$ cat src/rtl/bcd2bin_ctrl.sv
// bcd2bin_ctrl: control and digit-correction stage of the 5-digit BCD-to-binary
// converter. Sequences the external rsr4 shift register through a load followed
// by ITER shift/correct pairs, and builds the binary result from the bits that
// drop out of digit 0 (reverse double-dabble).
module bcd2bin_ctrl #(
    parameter int ITER = 16,
    parameter int NDIG = 5
) (
    input  logic                clk,
    input  logic                rst_n,
    input  logic                start,
    input  logic [4*NDIG-1:0]   bcd_in,
    output logic                busy,
    output logic                done,
    output logic [ITER-1:0]     bin_out,
    output logic                ovf,
    output logic                bad_digit,
    output logic                rst_ld,
    output logic                shift,
    output logic [NDIG-1:0]     lda2,
    output logic [4*NDIG-1:0]   in_R1,
    output logic [4*NDIG-1:0]   in_R2,
    input  logic [4*NDIG-1:0]   out_R
);

    localparam int CW = $clog2(ITER);
    localparam logic [CW-1:0] CNT_LAST = CW'(ITER - 1);

    typedef enum logic [2:0] {
        IDLE,
        LOAD,
        SHIFT,
        CORR,
        DONE
    } state_t;

    state_t          state;
    state_t          state_n;
    logic [CW-1:0]   cnt;
    logic [ITER-1:0] acc;
    logic            nib_bad;

    // Flag any operand nibble outside 0..9.
    always_comb begin
        // NOTE: every signal written here gets a default first, so no path
        // leaves it unassigned and no latch is inferred.
        nib_bad = 1'b0;
        for (int i = 0; i < NDIG; i++) begin
            if (bcd_in[4*i +: 4] > 4'd9) begin
                nib_bad = 1'b1;
            end
        end
    end

    // State register.
    always_ff @(posedge clk or negedge rst_n) begin
        // NOTE: sequential state uses non-blocking assignments so every
        // register samples the pre-edge values of its neighbours.
        if (!rst_n) begin
            state <= IDLE;
        end else begin
            state <= state_n;
        end
    end

    // Next-state logic.
    always_comb begin
        state_n = state;
        unique case (state)
            IDLE:    if (start) state_n = nib_bad ? DONE : LOAD;
            LOAD:    state_n = SHIFT;
            SHIFT:   state_n = CORR;
            CORR:    state_n = (cnt == CNT_LAST) ? DONE : SHIFT;
            DONE:    state_n = IDLE;
            default: state_n = IDLE;
        endcase
    end

    // Control outputs decoded from state; corrections decoded from the rsr4 window.
    always_comb begin
        busy   = (state == LOAD) || (state == SHIFT) || (state == CORR);
        done   = (state == DONE);
        rst_ld = (state == LOAD);
        shift  = (state == SHIFT);
        lda2   = '0;
        in_R2  = '0;
        if (state == CORR) begin
            for (int i = 0; i < NDIG; i++) begin
                // A digit of 8 or more after a right shift needs the -3 fix-up.
                lda2[i]          = out_R[4*i+3];
                in_R2[4*i +: 4]  = out_R[4*i +: 4] - 4'd3;
            end
        end
    end

    // Operand latch, iteration counter, result accumulator and status flags.
    always_ff @(posedge clk or negedge rst_n) begin
        if (!rst_n) begin
            in_R1     <= '0;
            cnt       <= '0;
            acc       <= '0;
            bin_out   <= '0;
            ovf       <= 1'b0;
            bad_digit <= 1'b0;
        end else begin
            if (state == IDLE && start) begin
                in_R1 <= bcd_in;
                cnt   <= '0;
                acc   <= '0;
                if (nib_bad) begin
                    bad_digit <= 1'b1;
                    bin_out   <= '0;
                    ovf       <= 1'b0;
                end else begin
                    bad_digit <= 1'b0;
                end
            end
            // out_R still holds the pre-shift window here; its LSB is the next result bit.
            if (state_n == SHIFT) begin
                acc <= {out_R[0], acc[ITER-1:1]};
            end
            if (state == CORR) begin
                cnt <= cnt + 1'b1;
                // Whatever remains in the BCD window after all shifts is N / 2**ITER.
                if (state_n == DONE) begin
                    bin_out <= acc;
                    ovf     <= |out_R;
                end
            end
        end
    end

endmodule

$ cat config.mk
export PLATFORM = ihp-sg13g2
export DESIGN_NAME = bcd2bin_ctrl
export DESIGN_NICKNAME = d
export VERILOG_FILES = /design/src/rtl/bcd2bin_ctrl.sv
export SDC_FILE = /design/constraint.sdc
export NUM_CORES = 1
export LEC_CHECK = 0
export ABC_CLOCK_PERIOD_IN_PS = 1100
export BUFFER_PORTS_ARGS = -buffer_cell sg13g2_buf_4
export CAP_MARGIN = 20
export CORE_UTILIZATION = 25
export CTS_CLUSTER_SIZE = 7
export DETAILED_ROUTE_END_ITERATION = 10
export SLEW_MARGIN = 30
export SYNTH_ARGS = -nofsm -noshare
export SYNTH_HDL_FRONTEND = slang
export SYNTH_SLANG_ARGS = --single-unit
$ cat constraint.sdc
create_clock -name clk -period 1.1 [get_ports clk]
set_clock_uncertainty 0.15 [all_clocks]
set_input_delay 0.11 -clock clk [delete_from_list [all_inputs] [get_ports clk]]
set_output_delay 0.11 -clock clk [all_outputs]
set_load 0.02 [all_outputs]
==> flow_metrics.py, run 1 <==
metrics = {
    "synthesis": {
        "netlist_area_um2": 5290,
        "netlist_top_cells_count": "dfrbpq_1 (61), nand2_1 (57), a21oi_1 (25), nor2_1 (25), o21ai_1 (23)",
        "yosysTopAreaCellShare": 0.565,
        "yosysWarnings": 1,
        "synth_area_leaders": "dfrbpq_1 (57%), nand2_1 (7.8%), mux2_1 (6.9%), a21oi_1 (4.3%), o21ai_1 (3.9%)",
        "postSynthNetCount": 338,
        "synth_top_cell_by_area": "dfrbpq_1",
        "yosysMostFrequentCell": "dfrbpq_1",
        "yosysSeqAreaShare": 0.565,
        "yosysUniqueCellTypes": 26,
        "syn_inst": 295,
        "ys_dominant_reg_cell": "dfrbpq_1",
        "ys_seq_elements": 61,
        "synth_area_per_cell_um2": 17.9,
    },
    "flow_run": {
        "drv_cap": 0,
    },
    "power_and_ir_drop": {
        "irDropWorstVdd_mv": 68.3,
        "p_leak_nw": 824,
        "powerDensity_nw_per_um2": 1280,
    },
    "hold_path": {
        "hp-class": "primary input to register",
    },
    "drt": {
        "drc": 0,
        "wl_um": 13300,
        "vias_per_cell": 5.25,
        "first_pass_iters": 4,
        "final_antenna_net_count": 0,
        "routedWlPerCell_um": 26.3,
        "dr.first_iter.drc_count": 92,
        "vias": 2650,
    },
    "setup_path": {
        "critPathCaptureType": "output pin",
        "slowest_delay_ns": 0.18,
        "critPathKind": "register to output pin",
        "crit_chain": "nand3b_1 > buf_8 > buf_16 > nor2_2 > buf_8",
        "cp.required_ns": 0.84,
        "critPathMaxFanout": 8,
        "cp-start-kind": "register",
        "worstPathBufferInverterCount": 3,
        "cpMostUsedCell": "buf_8",
        "crit_path_top_delay_cell": "dfrbpq_2",
        "crit_family": "buffers and inverters",
        "cp.arrival_ns": 1.01,
    },
    "floorplan": {
        "die_w_um": 180,
        "die_h_um": 180,
        "tap_cells": 0,
        "core_area_um2": 20800,
        "die_area_um2": 32500,
        "io_pins": 110,
        "initial_core_util": 0.254,
        "rows": 38,
    },
    "placement": {
        "gp_congestion": 0.532,
        "pre_cts_ws_ns": -0.0826,
        "portBuffers": 109,
        "post-place-cells": 437,
        "dp_hpwl_um": 9780,
        "place_area_um2": 7190,
    },
    "layout": {
        "num_antenna_cells": 0,
        "fillCellCount": 1199,
        "nets": 547,
        "final_area_um2": 9360,
        "layout-drive-gt1-share": 0.461,
        "area_growth_pct": 77.0,
        "fin_util": 0.449,
        "fin_cells": 505,
    },
    "timing": {
        "rsz0062_at_grt": "true",
        "fin_crit_sh": 1.16,
        "setup_viol": 58,
        "finalHoldViolCount": 0,
        "fmax_mhz": 785,
        "slew_headroom": 0.914,
        "drv_fanout": 1,
        "finalSetupTns_ns": -4.90,
        "worst_pin_slew_ns": 0.216,
        "finalWorstPathRequiredPeriod_ns": 1.27,
        "drv_slew": 0,
        "fin_ws_ns": -0.174,
    },
    "global_route": {
        "grt_max_degree": 17,
        "antenna_found_initial": 0,
        "track_usage": 0.0558,
        "grt_pass1_wl_um": 20300,
        "grt_pass1_vias": 2867,
        "grt_remaining_overflow": 0,
    },
    "clock_network": {
        "cts_root_buffer": "buf_8",
        "cts_max_level": 4,
        "insertion_delay_ns": 0.29,
        "cts_buffer_depth": 2,
        "cts_buffers": 17,
        "cts.sinks": 61,
        "clkSlewWorstSetupHoldPaths_ns": 0.03,
        "cts_tree": "built",
    },
    "outcome": {
        "status": "finished with violations",
        "violations": "fanout limit, setup timing",
    },
}
==> per-stage QoR <==
stage	power, W	hold WS, ns
finish	0.0120	0.00824
global route	0.0125	0.0370
CTS	0.0118	0.00758
detailed placement	0.00775	0.139
global placement	0.00768	0.135
floorplan	0.00601	0.0556
==> logic make-up after synthesis <==
group	after synthesis	synth area share
AND/OR/NAND/NOR	137	0.217
AO/OA/AOI/OAI	49	0.0851
XOR/XNOR	12	0.0330
flip-flops	61	0.565
buffers and inverters	16	0.0309
multiplexers	20	0.0687
==> what timing repair did <==
action	CTS	global route
pin swaps	53	7
resized for setup	106	27
setup buffers	23	5
endpoints found under the hold margin	27	0
hold buffers	22	0
endpoints found under the setup margin	61	90
==> tightest hold or removal path, stage by stage <==
cell	delay, ns
buf_4	0.07
nor4_1	0.03
nand2_1	0.05
nor3_2	0.04
nor3_1	0.07
==> worst paths after layout <==
check / start / slack, ns / depth (start not counted) / to
max: state[2] / -0.17 / 5 / in_R2[9]
max in group asynchronous: rst_n / 0.18 / 4 / bin_out[10]
min in group asynchronous: rst_n / 0.26 / 2 / state[0]
max reg2reg: state[1] / -0.11 / 10 / state[1]
min: out_R[18] / 0.008 / 5 / ovf
min reg2reg: acc[0] / 0.14 / 2 / bin_out[0]
==> area by class of cell <==
type,count,area [µm²],area share
Sequential cell,61,2990,0.320
Inverter,1,10.9,0.00116
Timing Repair Buffer,205,3250,0.347
Multi-Input combinational cell,218,2340,0.250
Clock buffer,17,749,0.0801
Clock inverter,3,16.3,0.00175
==> registers in the layout, indices dropped and copies added, names as in the netlist <==
signal,flops
state,3
bad_digit,1
cnt,4
bin_out,16
ovf,1
in_R1,20
acc,16
==> cell usage in the layout, fill, tap and decap left out, drive strengths merged <==
cell type,count
nand3,11
nor3,3
or2,2
and2,8
nor2,27
o21ai,23
nand3b,3
buf,200
dfrbpq,61
xor2,2
dlygate4sd3,22
inv,4
xnor2,10
nor4,5
nand2b,4
nand4,1
nand2,66
nor2b,5
mux2,20
a21oi,26
and4,2
==> per-layer routing <==
layer   track usage  wire length, µm  up-vias
Metal1            -                -     1469
Metal2        0.157             8280     1161
Metal3       0.0754             4840       20
Metal4            0              137        0
Metal5            0                0        -
==> where the power goes <==
group / internal [W] / switching, W
combinational: 0.00257 / 0.00192
clock: 0.00218 / 0.000810
sequential: 0.00419 / 0.000355
total: 0.00894 / 0.00308
Note: power is estimated with default switching activity, not from simulation.
==> run 2, diff against run 1 <==
--- a/config.mk
+++ b/config.mk
@@ -5,7 +5,7 @@
 export SDC_FILE = /design/constraint.sdc
 export NUM_CORES = 1
 export LEC_CHECK = 0
-export ABC_CLOCK_PERIOD_IN_PS = 1100
+export ABC_CLOCK_PERIOD_IN_PS = 1220
 export BUFFER_PORTS_ARGS = -buffer_cell sg13g2_buf_4
 export CAP_MARGIN = 20
 export CORE_UTILIZATION = 25
==> constraint.sdc (replaced) <==
create_clock -name clk -period 1.22 [get_ports clk]
set_clock_uncertainty 0.15 [all_clocks]
set_input_delay 0.122 -clock clk [delete_from_list [all_inputs] [get_ports clk]]
set_output_delay 0.122 -clock clk [all_outputs]
set_load 0.02 [all_outputs]
==> flow_metrics.py, run 2 (synthesis gave the netlist of run 1 again) <==
metrics = {
    "layout": {
        "final_cell_mix": "buf_4 (93), dfrbpq_1 (58), nand2_1 (57)",
        "fin_cells": 486,
        "area_growth_pct": 64.3,
        "top_regs": "in_R1 x20, acc x16, bin_out x16",
        "num_antenna_cells": 0,
        "nets": 528,
        "largest_reg_flops": 20,
        "layout_commonest_cell": "buf_4",
        "largest-register": "in_R1",
        "layout-drive-gt1-share": 0.385,
    },
    "timing": {
        "slew_headroom": 0.907,
        "drv_fanout": 1,
        "rsz0062_at_grt": "true",
        "fin_ws_ns": -0.0540,
        "drv_slew": 0,
        "whs_ns": 0.0128,
        "finalSetupTns_ns": -0.745,
        "fin_crit_sh": 1.04,
        "finalHoldViolCount": 0,
        "fmax_mhz": 785,
        "setup_viol": 24,
        "worst_pin_slew_ns": 0.234,
        "finalWorstPathRequiredPeriod_ns": 1.27,
    },
    "setup_path": {
        "crit_family": "buffers and inverters",
        "crit_chain": "nand3b_1 > buf_4 > buf_8 > nor2_2 > buf_8",
        "reg2reg_depth": 6,
        "cp.arrival_ns": 1.00,
        "r2r_end": "bin_out[13]",
        "critPathCaptureType": "output pin",
        "critPathKind": "register to output pin",
        "cp.required_ns": 0.95,
        "cp-start-kind": "register",
        "r2r_slack_ns": 0.07,
        "cpMostUsedCell": "buf_8",
        "crit_path_top_delay_cell": "dfrbpq_2",
        "slowest_delay_ns": 0.20,
        "critPathMaxFanout": 5,
        "worstPathBufferInverterCount": 3,
        "r2r-start": "state[1]",
    },
    "drt": {
        "vias": 2620,
        "vias_per_cell": 5.39,
        "first_pass_iters": 4,
        "wl_metal2_um": 7990,
        "dr_wl_metal3_um": 4850,
        "drc": 0,
        "metal4_length_um": 106,
        "routedWlPerCell_um": 26.6,
        "dr.first_iter.drc_count": 99,
        "wl_um": 12900,
        "final_antenna_net_count": 0,
    },
    "floorplan": {
        "die_h_um": 180,
        "die_area_um2": 32500,
        "die_w_um": 180,
        "io_pins": 110,
        "tap_cells": 0,
        "initial_core_util": 0.254,
        "core_area_um2": 20800,
        "rows": 38,
    },
    "outcome": {
        "status": "finished with violations",
        "violations": "fanout limit, setup timing",
    },
    "hold_path": {
        "hold_end": "ovf",
        "hold_start": "out_R[18]",
        "hold_depth": 5,
        "hp-class": "primary input to register",
    },
    "global_route": {
        "grt_pass1_wl_um": 19900,
        "grt_pass1_vias": 2768,
        "grt_max_degree": 17,
        "antenna_found_initial": 0,
        "track_usage": 0.0548,
        "grt_remaining_overflow": 0,
    },
    "clock_network": {
        "cts_root_buffer": "buf_8",
        "cts.sinks": 61,
        "clkSlewWorstSetupHoldPaths_ns": 0.03,
        "insertion_delay_ns": 0.29,
        "cts_max_level": 4,
        "cts_buffers": 17,
        "cts_buffer_depth": 2,
        "cts_tree": "built",
    },
    "placement": {
        "post-place-cells": 431,
        "pre_cts_ws_ns": -0.0179,
        "dp_hpwl_um": 9790,
        "portBuffers": 109,
        "gp_congestion": 0.537,
    },
    "power_and_ir_drop": {
        "powerDensity_nw_per_um2": 1180,
        "irDropWorstVdd_mv": 39.8,
        "p_leak_nw": 847,
    },
    "flow_run": {
        "drv_cap": 0,
    },
}
==> run 2: worst max-delay path by stage <==
stage,from,slack (ns),to,depth (start not counted)
after floorplan,state[1],0.14,bin_out[10],6
after global placement,bcd_in[2],0.04,bin_out[10],6
after detailed placement,state[0],-0.02,acc[4],7
after CTS,state[0],-0.06,in_R2[13],5
final,state[1],-0.05,in_R2[12],5
after global routing,state[0],-0.10,in_R2[17],5
==> run 2: tightest hold or removal path: cells and delay by family <==
kind                   cells  cell delay, ns
buffers and inverters      1            0.07
AND/OR/NAND/NOR            4            0.19
==> run 2: repair_timing <==
action                     4_1_cts  5_1_grt
setup endpoints to repair       27       64
hold endpoints to repair        23        0
hold buffers                    22        0
gates resized for setup         48       18
pin swaps                       17       10
setup buffers                    6        7
==> run 2: power by group <==
part,switching [W],internal [W]
logic,0.00159,0.00188
clock network,0.000731,0.00196
registers,0.000327,0.00374
total,0.00265,0.00758
==> run 2: final cells by class <==
| class | count | area (µm²) |
|---|---|---|
| fill | 1254 | 12100 |
| sequential | 61 | 2990 |
| timing repair buffer | 186 | 2700 |
| multi-input combinational | 218 | 2220 |
| clock buffer | 17 | 749 |
| clock inverter | 3 | 16.3 |
| inverter | 1 | 5.44 |
==> run 2: metrics by stage <==
stage	power [W]	util	instance area (µm²)
2_1_floorplan	0.00542	-	5290
3_3_place_gp	0.00684	0.340	7080
3_5_place_dp	0.00691	0.340	7080
4_1_cts	0.0102	0.410	8530
5_1_grt	0.0107	0.417	8680
6_report	0.0102	0.417	8680
==> run 2: routing by layer <==
| layer | vias to the layer above | track usage | share of wire |
|---|---|---|---|
| Metal1 | 1428 | - | - |
| Metal2 | 1168 | 0.154 | 0.62 |
| Metal3 | 24 | 0.0749 | 0.37 |
| Metal4 | 0 | 0 | 0.0082 |
| Metal5 | - | 0 | 0 |
==> run 3, diff against run 2 <==
--- a/config.mk
+++ b/config.mk
@@ -11,6 +11,7 @@
 export CORE_UTILIZATION = 25
 export CTS_CLUSTER_SIZE = 7
 export DETAILED_ROUTE_END_ITERATION = 10
+export RECOVER_POWER = 100
 export SLEW_MARGIN = 30
 export SYNTH_ARGS = -nofsm -noshare
 export SYNTH_HDL_FRONTEND = slang
==> flow_metrics.py, run 3 (synthesis gave the netlist of run 1 again) <==
metrics = {
    "timing": {
        "drv_fanout": 1,
        "slew_headroom": 0.907,
        "finalSetupTns_ns": -0.779,
        "fin_ws_ns": -0.0544,
        "finalHoldViolCount": 0,
        "rsz0062_at_grt": "true",
        "finalWorstPathRequiredPeriod_ns": 1.27,
        "setup_viol": 26,
        "fmax_mhz": 785,
        "fin_crit_sh": 1.04,
        "worst_pin_slew_ns": 0.234,
        "drv_slew": 0,
    },
    "drt": {
        "first_pass_iters": 4,
        "routedWlPerCell_um": 26.6,
        "vias_per_cell": 5.41,
        "vias": 2627,
        "final_antenna_net_count": 0,
        "wl_um": 12900,
        "dr.first_iter.drc_count": 94,
        "drc": 0,
    },
    "setup_path": {
        "r2r_end": "acc[4]",
        "cp.arrival_ns": 1.00,
        "r2r_slack_ns": -0.01,
        "reg2reg_depth": 7,
        "r2r-start": "state[2]",
        "cp-start-kind": "register",
        "critPathCaptureType": "output pin",
        "critPathKind": "register to output pin",
        "cp.required_ns": 0.95,
        "critPathMaxFanout": 5,
    },
    "hold_path": {
        "hold_start": "out_R[18]",
        "hold_depth": 5,
        "hp-class": "primary input to register",
        "hold_end": "ovf",
    },
    "outcome": {
        "status": "finished with violations",
        "violations": "fanout limit, setup timing",
    },
    "global_route": {
        "grt_max_degree": 17,
        "grt_pass1_vias": 2768,
        "antenna_found_initial": 0,
        "grt_remaining_overflow": 0,
        "grt_pass1_wl_um": 19900,
        "track_usage": 0.0548,
    },
    "clock_network": {
        "cts_buffer_depth": 2,
        "cts.sinks": 61,
        "cts_max_level": 4,
        "clkSlewWorstSetupHoldPaths_ns": 0.03,
        "cts_buffers": 17,
        "cts_tree": "built",
        "cts_root_buffer": "buf_8",
        "insertion_delay_ns": 0.29,
    },
    "power_and_ir_drop": {
        "p_leak_nw": 856,
        "powerDensity_nw_per_um2": 1190,
        "irDropWorstVdd_mv": 39.9,
    },
    "floorplan": {
        "die_area_um2": 32500,
        "core_area_um2": 20800,
        "initial_core_util": 0.254,
        "rows": 38,
        "io_pins": 110,
        "die_h_um": 180,
        "tap_cells": 0,
        "die_w_um": 180,
    },
    "layout": {
        "layout_commonest_cell": "buf_1",
        "layout-drive-gt1-share": 0.294,
        "largest_reg_flops": 20,
        "largest-register": "in_R1",
        "area_growth_pct": 58.3,
        "final_cell_mix": "buf_1 (76), dfrbpq_1 (58), nand2_1 (57)",
        "top_regs": "in_R1 x20, acc x16, bin_out x16",
        "num_antenna_cells": 0,
        "nets": 528,
    },
    "placement": {
        "gp_congestion": 0.537,
        "pre_cts_ws_ns": -0.0179,
        "portBuffers": 109,
        "dp_hpwl_um": 9790,
    },
    "flow_run": {
        "drv_cap": 0,
    },
}
## run 3: changes by cell type in the layout (fill, tap and decap cells not counted)
cell   previous run  this run
buf_2            11         9
buf_4            93        52
buf_1            32        76
buf_8            29        28
## run 3: how the worst max path moves through the flow
stage,from,end,slack [ns]
6_report,state[1],in_R2[12],-0.05
5_1_grt,state[0],in_R2[17],-0.10
4_1_cts,state[0],in_R2[13],-0.06
3_5_place_dp,state[0],acc[4],-0.02
3_3_place_gp,bcd_in[2],bin_out[10],0.04
2_1_floorplan,state[1],bin_out[10],0.14
## run 3: where the power goes
group,switching [W],internal [W]
registers,0.000302,0.00374
logic,0.00159,0.00161
clock network,0.000732,0.00196
total,0.00262,0.00731
## run 3: timing repair
action	CTS	global route
endpoints found under the hold margin	23	0
endpoints found under the setup margin	27	64
hold buffers	22	0
resized for setup	48	18
setup buffers	6	7
pin swaps	17	10
## run 3: layer usage
metal | track usage | up-vias | wire length (µm)
Metal5 | 0 | - | 0
Metal4 | 0 | 0 | 83
Metal1 | - | 1427 | -
Metal3 | 0.0749 | 28 | 4830
Metal2 | 0.154 | 1172 | 8020
## run 3: through the flow
| step | hold WS, ns | total power, W | std cells | instance area [µm²] | utilization |
|---|---|---|---|---|---|
| floorplan | 0.0676 | 0.00542 | 295 | 5290 | - |
| global placement | 0.137 | 0.00684 | 431 | 7080 | 0.340 |
| detailed placement | 0.140 | 0.00691 | 431 | 7080 | 0.340 |
| CTS | 0.00139 | 0.0102 | 479 | 8530 | 0.410 |
| global route | 0.0155 | 0.0104 | 486 | 8370 | 0.402 |
| finish | 0.0103 | 0.00993 | 486 | 8370 | 0.402 |
## run 3: final cells by class
type	count	area, µm²
clock buffers	17	749
inverters	1	5.44
repair buffers	186	2380
multi-input cells	218	2220
clock inverters	3	16.3
fillers	1282	12500
flip-flops and latches	61	2990
## run 3: worst max-delay path, cell delays in order, from the launching register on
cell,delay [ns]
dfrbpq_2,0.20
nand3b_1,0.12
buf_4,0.13
buf_8,0.08
nor2_2,0.08
buf_8,0.10
